`config.mk`:
```
export PLATFORM = ihp-sg13g2
export DESIGN_NAME = tx_sched_rr
export DESIGN_NICKNAME = d
export VERILOG_FILES = /design/src/rtl/tx_sched_rr.sv
export SDC_FILE = /design/constraint.sdc
export NUM_CORES = 1
export LEC_CHECK = 0
export ABC_AREA = 1
export BUFFER_PORTS_ARGS = -buffer_cell sg13g2_buf_2
export CORE_MARGIN = 20
export CORE_UTILIZATION = 50
export CTS_BUF_LIST = sg13g2_buf_8
export DETAILED_ROUTE_END_ITERATION = 10
export GPL_ROUTABILITY_DRIVEN = 0
export PLACE_DENSITY = 0.71
export SETUP_SLACK_MARGIN = 0.15
export SLEW_MARGIN = 20
export SYNTH_ARGS = -nofsm -noshare
export SYNTH_HDL_FRONTEND = slang
export SYNTH_SLANG_ARGS = --single-unit
```
`constraint.sdc`:
```
create_clock -name clk -period 4.1 [get_ports clk]
set_input_delay 0.615 -clock clk [delete_from_list [all_inputs] [get_ports clk]]
set_output_delay 0.615 -clock clk [all_outputs]
set_load 0.005 [all_outputs]
```
`src/rtl/tx_sched_rr.sv`:
```
// Work-conserving round-robin TX dequeue scheduler with per-requester burst quotas.
// Optional starvation monitor is built when TX_SCHED_STARVE_MON_EN is defined.
module tx_sched_rr #(
  parameter int N_REQ         = 16,
  parameter int QUOTA_W       = 4,
  parameter int DEFAULT_QUOTA = 1,
  parameter int STARVE_LIMIT  = 1024,
  localparam int IDX_W        = $clog2(N_REQ)
) (
  input  logic               clk,
  input  logic               reset,
  input  logic [N_REQ-1:0]   req,
  input  logic [N_REQ-1:0]   req_multi,
  input  logic               host_almFull,
  input  logic               quota_wr_en,
  input  logic [IDX_W-1:0]   quota_wr_idx,
  input  logic [QUOTA_W-1:0] quota_wr_data,
  output logic               grant_valid,
  output logic [IDX_W-1:0]   grant_idx,
  output logic [N_REQ-1:0]   grant_onehot,
  output logic [N_REQ-1:0]   starve_flag
);

  typedef enum logic [1:0] {
    DEC_HOLD,
    DEC_CONT,
    DEC_ROT
  } dec_t;

  localparam logic [QUOTA_W-1:0] DEF_Q   = QUOTA_W'(DEFAULT_QUOTA);
  localparam logic [N_REQ-1:0]   ONE_BIT = N_REQ'(1);

  if (N_REQ < 2 || STARVE_LIMIT < 1) begin : g_bad_params
  end

  logic [IDX_W-1:0]   r_owner;
  logic [QUOTA_W-1:0] r_burst_cnt;
  logic [QUOTA_W-1:0] r_quota [N_REQ];
  logic               r_grant_valid;
  logic [IDX_W-1:0]   r_grant_idx;
  logic [N_REQ-1:0]   r_grant_onehot;

  logic [N_REQ-1:0]   w_eff_req;
  logic [QUOTA_W-1:0] w_quota_eff;
  logic               w_rot_found;
  logic [IDX_W-1:0]   w_rot_idx;
  dec_t               w_dec;

  // A FIFO dequeued this cycle with a single entry still shows notEmpty; mask it.
  assign w_eff_req   = req & ~(r_grant_onehot & ~req_multi);
  assign w_quota_eff = (r_quota[r_owner] == '0) ? QUOTA_W'(1) : r_quota[r_owner];

  // NOTE: every always_comb output gets a default before the loop/if so no latch is inferred.
  always_comb begin
    w_rot_found = 1'b0;
    w_rot_idx   = r_owner;
    for (int k = 1; k <= N_REQ; k++) begin
      if (!w_rot_found && w_eff_req[(int'(r_owner) + k) % N_REQ]) begin
        w_rot_found = 1'b1;
        w_rot_idx   = IDX_W'((int'(r_owner) + k) % N_REQ);
      end
    end
  end

  // burst_cnt==0 means no burst is open (only after reset), so the first grant always rotates from 0.
  always_comb begin
    w_dec = DEC_HOLD;
    if (!host_almFull && (|w_eff_req)) begin
      if ((r_burst_cnt != '0) && w_eff_req[r_owner] && (r_burst_cnt < w_quota_eff))
        w_dec = DEC_CONT;
      else
        w_dec = DEC_ROT;
    end
  end

  // NOTE: the quota table is reset because reset must reload DEFAULT_QUOTA, unlike a data RAM.
  always_ff @(posedge clk) begin
    if (reset) begin
      r_owner        <= IDX_W'(N_REQ - 1);
      r_burst_cnt    <= '0;
      r_grant_valid  <= 1'b0;
      r_grant_idx    <= '0;
      r_grant_onehot <= '0;
      for (int i = 0; i < N_REQ; i++) r_quota[i] <= DEF_Q;
    end else begin
      case (w_dec)
        DEC_CONT: begin
          r_grant_valid  <= 1'b1;
          r_grant_idx    <= r_owner;
          r_grant_onehot <= ONE_BIT << r_owner;
          r_burst_cnt    <= r_burst_cnt + QUOTA_W'(1);
        end
        DEC_ROT: begin
          r_grant_valid  <= 1'b1;
          r_grant_idx    <= w_rot_idx;
          r_grant_onehot <= ONE_BIT << w_rot_idx;
          r_owner        <= w_rot_idx;
          r_burst_cnt    <= QUOTA_W'(1);
        end
        default: begin
          r_grant_valid  <= 1'b0;
          r_grant_idx    <= '0;
          r_grant_onehot <= '0;
        end
      endcase
      if (quota_wr_en) r_quota[quota_wr_idx] <= quota_wr_data;
    end
  end

  assign grant_valid  = r_grant_valid;
  assign grant_idx    = r_grant_idx;
  assign grant_onehot = r_grant_onehot;

`ifdef TX_SCHED_STARVE_MON_EN
  logic [15:0]      r_wait [N_REQ];
  logic [15:0]      w_wait_next [N_REQ];
  logic [N_REQ-1:0] r_starve;

  always_comb begin
    for (int i = 0; i < N_REQ; i++) begin
      w_wait_next[i] = '0;
      if (req[i] && !r_grant_onehot[i])
        w_wait_next[i] = (r_wait[i] == 16'hFFFF) ? r_wait[i] : r_wait[i] + 16'd1;
    end
  end

  always_ff @(posedge clk) begin
    if (reset) begin
      r_starve <= '0;
      for (int i = 0; i < N_REQ; i++) r_wait[i] <= '0;
    end else begin
      for (int i = 0; i < N_REQ; i++) begin
        r_wait[i]   <= w_wait_next[i];
        r_starve[i] <= ({16'd0, w_wait_next[i]} >= 32'(STARVE_LIMIT));
      end
    end
  end

  assign starve_flag = r_starve;
`else
  assign starve_flag = '0;
`endif

endmodule

```
==> results of run 1 <==
## state kept, by name, indices dropped and copies added, names as in the netlist, named ones only
register / cells
grant_idx: 4
r_owner: 4
r_burst_cnt: 4
grant_onehot: 16
r_quota: 64
grant_valid: 1
## kinds of logic after synthesis
logic type | count (synthesis) | share of synthesized area
simple gates | 487 | 0.340
buf+inv | 184 | 0.109
compound gates | 174 | 0.137
flops | 97 | 0.397
xor+xnor | 8 | 0.00970
mux | 4 | 0.00606
other cells | 2 | 0.00121
## synth_stat cells (9+ instances only)
master | n | area (sq um)
inv_1 | 124 | 675
a22oi_1 | 19 | 206
dfrbpq_1 | 97 | 4750
buf_1 | 35 | 254
nor2_1 | 58 | 421
a21oi_1 | 70 | 635
o21ai_1 | 78 | 708
nand3_1 | 99 | 898
nor2b_1 | 9 | 81.6
nor3_1 | 15 | 136
nor2_2 | 9 | 98.0
nand2_1 | 233 | 1690
nand2_2 | 28 | 305
## report_power, final
part | internal (W) | switching, W | total (W)
logic | 0.000703 | 0.00140 | 0.00210
clock network | 0.000313 | 0.000242 | 0.000556
registers | 0.00136 | 0.0000502 | 0.00141
## metrics by stage
stage,setup WS (ns),hold WS (ns),power [W]
3_5_place_dp,0.834,0.281,0.00349
4_1_cts,0.865,0.291,0.00405
5_1_grt,0.463,0.303,0.00438
2_1_floorplan,1.49,0.268,0.00310
6_report,0.819,0.290,0.00406
3_3_place_gp,0.909,0.277,0.00348
## final cells by class
cell class / instances / share of cell area
clock buffer: 17 / 0.0295
tie: 113 / 0.0603
multi-input combinational: 673 / 0.435
timing repair buffer: 101 / 0.0625
sequential: 97 / 0.350
inverter: 135 / 0.0574
clock inverter: 15 / 0.00601
## routing by layer
| layer | wire length [microns] | GRT usage | vias up |
|---|---|---|---|
| Metal3 | 12400 | 0.164 | 101 |
| Metal2 | 12000 | 0.201 | 2821 |
| Metal5 | 0 | 0 | - |
| Metal1 | - | - | 3412 |
| Metal4 | 689 | 0 | 0 |
## how the worst max path moves through the flow
stage                       startpoint                    endpoint  slack, ns  cells past startpoint
2_1_floorplan            req_multi[14]  grant_onehot[0]$_SDFF_PP0_       1.49                     24
3_3_place_gp             req_multi[15]  grant_onehot[6]$_SDFF_PP0_       0.91                     25
3_5_place_dp             req_multi[10]  grant_onehot[6]$_SDFF_PP0_       0.83                     27
4_1_cts        r_owner[0]$_SDFFE_PP1P_  grant_onehot[6]$_SDFF_PP0_       0.86                     24
5_1_grt        r_owner[0]$_SDFFE_PP1P_  grant_onehot[6]$_SDFF_PP0_       0.46                     26
6_report       r_owner[0]$_SDFFE_PP1P_  grant_onehot[6]$_SDFF_PP0_       0.82                     28
## worst max-delay path: cells and delay by family (launching register included)
kind	cells	cell delay, ns
AO/OA/AOI/OAI	1	0.03
flip-flops	1	0.24
AND/OR/NAND/NOR	21	2.04
buffers and inverters	6	0.84
==> out/qor.txt, run 1 <==
Hold endpoint = r_quota[10][2]$_SDFFCE_PN0P_
Reg2reg start = r_owner[0]$_SDFFE_PP1P_
R2R Setup Slk = 0.82 ns
Most frequent cells in the layout = nand2_1 (233), inv_1 (139), nand3_1 (99)
Worst setup SP type = flop
F_max = 0.305 GHz
Final std cells w/o fill = 1151
Post-layout net count = 1182
Worst Path Arrival = 3.38 ns
Die W = 195 microns
Ys flop type = dfrbpq_1
Max-fanout violation count = 1
Vias in the first global route = 6488
Tmin final = 3.28 ns
Ys Warns = 1
Worst R2R End = grant_onehot[6]$_SDFF_PP0_
Cts bufs inserted = 17
Mapped cell area = 12000 sq um
Kind of critical path = reg2reg
Crit end category = flop
Headroom to the max-slew limit = 0.802
Cell repeated most along the worst path = nand2_2
Ratio of cells with drive above 1 in the final layout = 0.125
Commonest non-fill, non-tap cell in the layout = nand2_1
Leakage = 657 nW
CP required = 4.20 ns
Initial antenna violation count = 0
Final period util = 0.800
Die Area = 37900 sq um
Seq/Total Area, Yosys = 0.397
Hold buffers post-CTS = 0
Via density = 5.50
DPL Wire Length = 20.8 mm
Number of setup buffers added after CTS = 0
Min-Delay Path Depth = 2
Area grow syn2layout = 13.5%
Fillers = 1367
First-pass GRT wire length = 39.9 mm
Outcome = finished, violations left
Worst VDD drop = 0.0215 V
Post-Route WL = 25.0 mm
Routed length per instance = 21.7 microns
Delay of the slowest cell on the worst path = 0.26 ns
Max-Cap Viols = 0
Via count = 6334
Placed cells = 1119
Clock Path Buffers = 2
FF/Latch Area = 4750 sq um
GRT Total Usage = 0.0902
Core ar. = 23400 sq um
Count of pins over their slew limit = 0
Htree depth = 4
Starting density of the core = 0.512
DR pass1 iterations = 4
N_diodes = 0
Cell Area, Placed = 13100 sq um
Final Util = 0.582
Final Hold Fails = 0
Number of nets with antenna violations after routing = 0
Clock sink total = 97
Final setup fails = 0
Crit path max-delay cell type = nand4_1
Max FO, Critical Path = 8
DRT iter0 DRCs = 299
Post-cts resize count = 0
P per Cell Area = 299 nW/um^2
#FFs+latches synth = 97
Syn Inst Count = 956
Largest net degree at the start of global routing = 17
Hold_sp = r_quota[10][2]$_SDFFCE_PN0P_
RSZ-0062 raised after global routing = false
CTS tree = done
Syn_area_per_cell = 12.5 sq um
Multi-input combinational cell area = 5910 sq um
# DRC = 0
Slew of the pin with the lowest slew margin = 0.496 ns
FP Rows = 40
Hold Crit Class = reg2reg
Die Height = 195 microns
Clock latency on the worst-skew pair = 0.23 ns
Synth cell types = 37
Worst reg2reg path depth = 28
GRT Residual Overflow = 0
Setup tns final = 0 ns
Violated checks = max-fanout violations
Design area = 13600 sq um
# Taps = 0
Root Buffer = buf_8
# IOs = 81
Port Buf Inserts = 64
Clk_skew = 0.00606 ns
Clock Pin Slew Worst Setup and Hold Paths = 0.03 ns
Note: power is estimated with default switching activity, not from simulation.
==> inputs of run 2 (changes only) <==
--- a/config.mk
+++ b/config.mk
@@ -12,7 +12,7 @@
 export CTS_BUF_LIST = sg13g2_buf_8
 export DETAILED_ROUTE_END_ITERATION = 10
 export GPL_ROUTABILITY_DRIVEN = 0
-export PLACE_DENSITY = 0.71
+export PLACE_DENSITY = 0.73
 export SETUP_SLACK_MARGIN = 0.15
 export SLEW_MARGIN = 20
 export SYNTH_ARGS = -nofsm -noshare
==> constraint.sdc (replaced) <==
create_clock -name clk -period 3 [get_ports clk]
set_input_delay 0.45 -clock clk [delete_from_list [all_inputs] [get_ports clk]]
set_output_delay 0.45 -clock clk [all_outputs]
set_load 0.005 [all_outputs]
==> run 2 against run 1 <==
- the run still ends with max-fanout violations unresolved
- worst setup slack got worse by 0.51 ns
- register-to-register slack got worse by 0.51 ns
- clock skew rose by 0.0058 ns
- non-clock buffer count rose by 44
- via count rose by 3.3%
- critical path depth fell by 1
- hold slack barely moved
- clock-buffer cell count did not move
- final area rose by 4.2%
- core utilization rose by 2.5 points
- final cell count rose by 3.8%
- global-route usage fell by 0.066 points
- highest routed layer is now Metal5
==> out/qor.txt, run 2 (same netlist as run 1, synthesis figures left out) <==
Outcome = finished, violations left (unchanged)
Violated checks = max-fanout violations (unchanged)
Crit end category = flop (unchanged)
Root Buffer = buf_8 (unchanged)
CP endpoint = grant_onehot[5]$_SDFF_PP0_ (was grant_onehot[6]$_SDFF_PP0_)
P per Cell Area = 419 nW/um^2 (was 299 nW/um^2)
Hold Crit Class = reg2reg (unchanged)
Combinational power share = 0.544 (was 0.516)
Clock Path Buffers = 2 (unchanged)
Metal2 usage in global routing = 0.208 (was 0.201)
FP Rows = 40 (unchanged)
Area grow syn2layout = 18.3% (was 13.5%)
Clock Pin Slew Worst Setup and Hold Paths = 0.04 ns (was 0.03 ns)
Count of pins over their slew limit = 0 (unchanged)
DR pass1 iterations = 5 (was 4)
Via count = 6541 (was 6334)
Total power = 0.00593 W (was 0.00406 W)
Slew of the pin with the lowest slew margin = 0.355 ns (was 0.496 ns)
Worst setup SP type = flop (unchanged)
# IOs = 81 (unchanged)
Post-layout net count = 1226 (was 1182)
DRT iter0 DRCs = 339 (was 299)
Metal3 usage = 0.155 (was 0.164)
Setup tns final = 0 ns (unchanged)
Final Util = 0.606 (was 0.582)
Most frequent cells in the layout = nand2_1 (221), inv_1 (138), nand3_1 (99) (was nand2_1 (233), inv_1 (139), nand3_1 (99))
Internal power = 0.00349 W (was 0.00238 W)
Final setup fails = 0 (unchanged)
Metal3 WL = 12.1 mm (was 12.4 mm)
Final period util = 0.896 (was 0.800)
Htree depth = 4 (unchanged)
F_max = 0.372 GHz (was 0.305 GHz)
Metal4 usage = 0 (unchanged)
Max FO, Critical Path = 8 (unchanged)
Kind of critical path = reg2reg (unchanged)
RSZ-0062 raised after global routing = false (unchanged)
CTS tree = done (unchanged)
Hold buffers post-CTS = 0 (unchanged)
Delay of the slowest cell on the worst path = 0.24 ns (was 0.26 ns)
Final Hold Fails = 0 (unchanged)
Post-Route WL = 25.5 mm (was 25.0 mm)
# Taps = 0 (unchanged)
Clock sink total = 97 (unchanged)
Sw Pwr = 0.00244 W (was 0.00169 W)
GRT Total Usage = 0.0895 (was 0.0902)
DPL Wire Length = 20.7 mm (was 20.8 mm)
Biggest register = r_quota (unchanged)
GRT Residual Overflow = 0 (unchanged)
Max-fanout violation count = 1 (unchanged)
Core ar. = 23400 sq um (unchanged)
Critical Path Start = r_owner[0]$_SDFFE_PP1P_ (unchanged)
Max-Cap Viols = 0 (unchanged)
N_diodes = 0 (unchanged)
Routed length per instance = 21.3 microns (was 21.7 microns)
Commonest non-fill, non-tap cell in the layout = nand2_1 (unchanged)
Seq pwr share = 0.328 (was 0.347)
Worst Path Arrival = 2.80 ns (was 3.38 ns)
Die W = 195 microns (unchanged)
Vias in the first global route = 6379 (was 6488)
Worst R2R End = grant_onehot[5]$_SDFF_PP0_ (was grant_onehot[6]$_SDFF_PP0_)
Port Buf Inserts = 64 (unchanged)
Clk_skew = 0.0118 ns (was 0.00606 ns)
Tmin final = 2.69 ns (was 3.28 ns)
Leakage = 628 nW (was 657 nW)
First-pass GRT wire length = 39.8 mm (was 39.9 mm)
Reg2reg start = r_owner[0]$_SDFFE_PP1P_ (unchanged)
Clock network fraction of design power = 0.128 (was 0.137)
Headroom to the max-slew limit = 0.858 (was 0.802)
Switching share of power = 0.411 (was 0.415)
Cell repeated most along the worst path = nand2_2 (unchanged)
Cts bufs inserted = 17 (unchanged)
Routed wl Metal4 = 828 microns (was 689 microns)
Ratio of cells with drive above 1 in the final layout = 0.153 (was 0.125)
Largest register FFs = 64 (unchanged)
CP required = 3.11 ns (was 4.20 ns)
Worst VDD drop = 0.0212 V (was 0.0215 V)
Starting density of the core = 0.512 (unchanged)
GRT Max-Usage Layer = Metal2 (unchanged)
Via density = 5.47 (was 5.50)
R2R Setup Slk = 0.31 ns (was 0.82 ns)
# DRC = 0 (unchanged)
Crit path max-delay cell type = dfrbpq_2 (was nand4_1)
Largest net degree at the start of global routing = 17 (unchanged)
Die Height = 195 microns (unchanged)
Worst reg2reg path depth = 27 (was 28)
WL Metal2 = 12.5 mm (was 12.0 mm)
Die Area = 37900 sq um (unchanged)
Initial antenna violation count = 0 (unchanged)
Clock latency on the worst-skew pair = 0.24 ns (was 0.23 ns)
Number of nets with antenna violations after routing = 0 (unchanged)
run 2: worst min path at each step:
stage                                              end  slack (ns)  cells past startpoint                         start
after floorplan           r_quota[10][1]$_SDFFCE_PN0P_        0.27                      2  r_quota[10][1]$_SDFFCE_PN0P_
after global placement    r_quota[10][3]$_SDFFCE_PN0P_        0.28                      2  r_quota[10][3]$_SDFFCE_PN0P_
after detailed placement   r_quota[4][3]$_SDFFCE_PN0P_        0.28                      2   r_quota[4][3]$_SDFFCE_PN0P_
after CTS                  r_quota[4][3]$_SDFFCE_PN0P_        0.29                      2   r_quota[4][3]$_SDFFCE_PN0P_
after global routing       r_quota[2][3]$_SDFFCE_PN0P_        0.31                      2   r_quota[2][3]$_SDFFCE_PN0P_
final                     r_quota[13][1]$_SDFFCE_PN0P_        0.29                      2  r_quota[13][1]$_SDFFCE_PN0P_
run 2: critical path, delay by kind of cell (launching register included):
kind,cells,cell delay (ns)
AOI/OAI and AO/OA,1,0.07
DFF,1,0.24
and+or+nand+nor,21,1.69
buffers and inverters,5,0.55
run 2: final cells by class:
| cell class | count | area (sq um) |
|---|---|---|
| clock buffer | 17 | 401 |
| clock inverter | 15 | 81.6 |
| fill | 1346 | 9200 |
| inverter | 135 | 786 |
| multi-input combinational | 673 | 5970 |
| sequential | 97 | 4760 |
| tie | 113 | 820 |
| timing repair buffer | 145 | 1350 |
run 2: power groups by stage:
stage,Sequential (W),Clock [W],Combinational (W)
finish,0.00195,0.000759,0.00323
global route,0.00196,0.000826,0.00357
CTS,0.00195,0.000776,0.00286
detailed placement,0.00196,0,0.00285
global placement,0.00196,0,0.00283
floorplan,0.00190,0,0.00233
run 2: per-layer routing:
metal,share of wire,vias to the layer above
Metal1,-,3503
Metal2,0.49,2890
Metal3,0.48,145
Metal4,0.032,3
Metal5,0.0017,-
run 2: stage by stage:
| step | hold WS (ns) | std cells | cell area (sq um) | setup slack (ns) |
|---|---|---|---|---|
| finish | 0.291 | 1195 | 14200 | 0.312 |
| global route | 0.309 | 1195 | 14200 | 0.107 |
| CTS | 0.291 | 1161 | 13700 | 0.155 |
| detailed placement | 0.281 | 1128 | 13200 | 0.00335 |
| global placement | 0.278 | 1128 | 13200 | 0.0658 |
| floorplan | 0.268 | 1067 | 12800 | 0.553 |
run 2: repair_timing:
action                                  4_1_cts  5_1_grt
endpoints found under the setup margin       16       24
setup buffers                                 1       34
resized for setup                             1       39
pin swaps                                     0       25
==> inputs of run 3 (changes only) <==
--- a/config.mk
+++ b/config.mk
@@ -8,11 +8,11 @@
 export ABC_AREA = 1
 export BUFFER_PORTS_ARGS = -buffer_cell sg13g2_buf_2
 export CORE_MARGIN = 20
-export CORE_UTILIZATION = 50
+export CORE_UTILIZATION = 55
 export CTS_BUF_LIST = sg13g2_buf_8
 export DETAILED_ROUTE_END_ITERATION = 10
 export GPL_ROUTABILITY_DRIVEN = 0
-export PLACE_DENSITY = 0.73
+export PLACE_DENSITY = 0.8
 export SETUP_SLACK_MARGIN = 0.15
 export SLEW_MARGIN = 20
 export SYNTH_ARGS = -nofsm -noshare
==> run 3 against run 2 <==
- the flow still finishes with violations (max-fanout violations)
- critical path type unchanged
- flip-flop and latch count unchanged
- combinational power is 2% higher
- wire length grew 4.3%
- largest power group unchanged
==> out/qor.txt, run 3 (same netlist as run 1, synthesis figures left out) <==
Root Buffer = buf_8 (unchanged)
N_diodes = 0 (unchanged)
Worst VDD drop = 0.0276 V (was 0.0212 V)
R2R Setup Slk = 0.18 ns (was 0.31 ns)
FP Rows = 38 (was 40)
Via density = 5.66 (was 5.47)
Via count = 6791 (was 6541)
Htree depth = 4 (unchanged)
Total power = 0.00601 W (was 0.00593 W)
Cell repeated most along the worst path = nand3_1 (was nand2_2)
Area grow syn2layout = 18.0% (was 18.3%)
Max-Cap Viols = 0 (unchanged)
Final period util = 0.939 (was 0.896)
Tmin final = 2.82 ns (was 2.69 ns)
Worst reg2reg path depth = 25 (was 27)
Internal power = 0.00349 W (about the same)
Slew of the pin with the lowest slew margin = 0.410 ns (was 0.355 ns)
Die W = 188 microns (was 195 microns)
Worst Path Arrival = 2.93 ns (was 2.80 ns)
Hold_sp = r_quota[13][2]$_SDFFCE_PN0P_ (was r_quota[13][1]$_SDFFCE_PN0P_)
Cts bufs inserted = 17 (unchanged)
DPL Wire Length = 20.8 mm (was 20.7 mm)
First-pass GRT wire length = 40.7 mm (was 39.8 mm)
Core ar. = 21200 sq um (was 23400 sq um)
Ratio of cells with drive above 1 in the final layout = 0.157 (was 0.153)
Combinational power share = 0.548 (was 0.544)
Vias in the first global route = 6594 (was 6379)
Largest net degree at the start of global routing = 17 (unchanged)
Reg2reg start = r_owner[0]$_SDFFE_PP1P_ (unchanged)
Outcome = finished, violations left (unchanged)
# Taps = 0 (unchanged)
Sw Pwr = 0.00252 W (was 0.00244 W)
Starting density of the core = 0.566 (was 0.512)
Count of pins over their slew limit = 0 (unchanged)
Post-layout net count = 1231 (was 1226)
Hold endpoint = r_quota[13][2]$_SDFFCE_PN0P_ (was r_quota[13][1]$_SDFFCE_PN0P_)
F_max = 0.355 GHz (was 0.372 GHz)
Routed length per instance = 22.1 microns (was 21.3 microns)
CTS tree = done (unchanged)
Switching share of power = 0.419 (was 0.411)
Headroom to the max-slew limit = 0.836 (was 0.858)
FF/Latch Area = 4760 sq um (unchanged)
Number of nets with antenna violations after routing = 0 (unchanged)
Buf/Inv on CP = 8 (was 5)
# DRC = 0 (unchanged)
Seq pwr share = 0.323 (was 0.328)
Port Buf Inserts = 64 (unchanged)
Clock Path Buffers = 2 (unchanged)
Worst setup SP type = flop (unchanged)
Setup tns final = 0 ns (unchanged)
Leakage = 503 nW (was 628 nW)
Final Util = 0.667 (was 0.606)
Die Area = 35200 sq um (was 37900 sq um)
Max-fanout violation count = 1 (unchanged)
Final setup fails = 0 (unchanged)
Fin worst setup slack = 0.183 ns (was 0.312 ns)
Max FO, Critical Path = 8 (unchanged)
Clock latency on the worst-skew pair = 0.24 ns (about the same)
Crit end category = flop (unchanged)
DR pass1 iterations = 5 (unchanged)
Delay of the slowest cell on the worst path = 0.23 ns (was 0.24 ns)
WHS = 0.289 ns (was 0.291 ns)
Largest register FFs = 64 (unchanged)
GRT Residual Overflow = 0 (unchanged)
Worst path top cell family by delay = simple AND/OR/NAND/NOR gates (unchanged)
GRT Total Usage = 0.0987 (was 0.0895)
Biggest register = r_quota (unchanged)
Clock Pin Slew Worst Setup and Hold Paths = 0.03 ns (was 0.04 ns)
Clock network fraction of design power = 0.128 (about the same)
Post-Route WL = 26.6 mm (was 25.5 mm)
# IOs = 81 (unchanged)
Clock sink total = 97 (unchanged)
CP required = 3.11 ns (about the same)
Die Height = 188 microns (was 195 microns)
Worst R2R End = grant_idx[0]$_SDFF_PP0_ (was grant_onehot[5]$_SDFF_PP0_)
P per Cell Area = 426 nW/um^2 (was 419 nW/um^2)
RSZ-0062 raised after global routing = true (was false)
Crit path max-delay cell type = dfrbpq_2 (unchanged)
Most frequent cells in the layout = nand2_1 (220), inv_1 (138), nand3_1 (99) (was nand2_1 (221), inv_1 (138), nand3_1 (99))
Fillers = 1115 (was 1346)
Violated checks = max-fanout violations (unchanged)
Initial antenna violation count = 0 (unchanged)
Kind of critical path = reg2reg (unchanged)
Clk_skew = 0.00621 ns (was 0.0118 ns)
Worst slack, placed = -0.0564 ns (was 0.00335 ns)
Final Hold Fails = 0 (unchanged)
Hold Crit Class = reg2reg (unchanged)
Multi-input combinational cell area = 6000 sq um (was 5970 sq um)
DRT iter0 DRCs = 457 (was 339)
Min-Delay Path Depth = 2 (unchanged)
Commonest non-fill, non-tap cell in the layout = nand2_1 (unchanged)
-- run 3: cell count changes in the layout (fill, tap and decap cells not counted), sizes merged --
cell and delta:
buf +5
-- run 3: cell type report --
type | count | area share
inverter | 135 | 0.0556
timing repair buffer | 150 | 0.0908
multi-input combinational | 673 | 0.425
clock inverter | 15 | 0.00578
tie | 113 | 0.0581
clock buffer | 17 | 0.0284
sequential | 97 | 0.337
-- run 3: metrics by stage --
stage                     cells  cell area (sq um)
final                      1200              14100
after global routing       1200              14100
after CTS                  1162              13700
after detailed placement   1125              13200
after global placement     1125              13200
after floorplan            1067              12800
-- run 3: power groups by stage --
| stage | Sequential (W) | Combinational, W | Clock [W] |
|---|---|---|---|
| 3_5_place_dp | 0.00196 | 0.00284 | 0 |
| 3_3_place_gp | 0.00196 | 0.00280 | 0 |
| 6_report | 0.00194 | 0.00330 | 0.000772 |
| 5_1_grt | 0.00195 | 0.00364 | 0.000823 |
| 4_1_cts | 0.00194 | 0.00289 | 0.000776 |
| 2_1_floorplan | 0.00190 | 0.00233 | 0 |
-- run 3: worst max-delay path by stage --
stage,start,endpoint,slack (ns),cells after the start
CTS,r_owner[1]$_SDFFE_PP1P_,grant_onehot[5]$_SDFF_PP0_,0.17,25
floorplan,req_multi[14],grant_onehot[0]$_SDFF_PP0_,0.55,24
global route,r_owner[0]$_SDFFE_PP1P_,grant_idx[0]$_SDFF_PP0_,-0.003,25
finish,r_owner[0]$_SDFFE_PP1P_,grant_idx[0]$_SDFF_PP0_,0.18,25
global placement,r_owner[1]$_SDFFE_PP1P_,grant_onehot[1]$_SDFF_PP0_,0.05,24
detailed placement,req_multi[15],grant_onehot[1]$_SDFF_PP0_,-0.06,25
-- run 3: worst min-delay path: cells and delay by family, from the launching register on --
kind	cells	cell delay [ns]
flip-flops	1	0.18
AND/OR/NAND/NOR	1	0.04
AO/OA/AOI/OAI	1	0.04
-- run 3: timing repair --
action / 4_1_cts / 5_1_grt
setup endpoints to repair: 17 / 23
pin swaps: 3 / 27
setup buffers: 5 / 38
hold buffers: 0 / 0
resized for setup: 2 / 33
cloned: 0 / 0
-- run 3: routing by layer --
layer / track usage / wire (microns) / vias to the layer above
Metal3: 0.165 / 12000 / 245
Metal2: 0.236 / 13400 / 3027
Metal5: 0 / 60 / -
Metal4: 0.000757 / 1150 / 6
Metal1: - / - / 3513
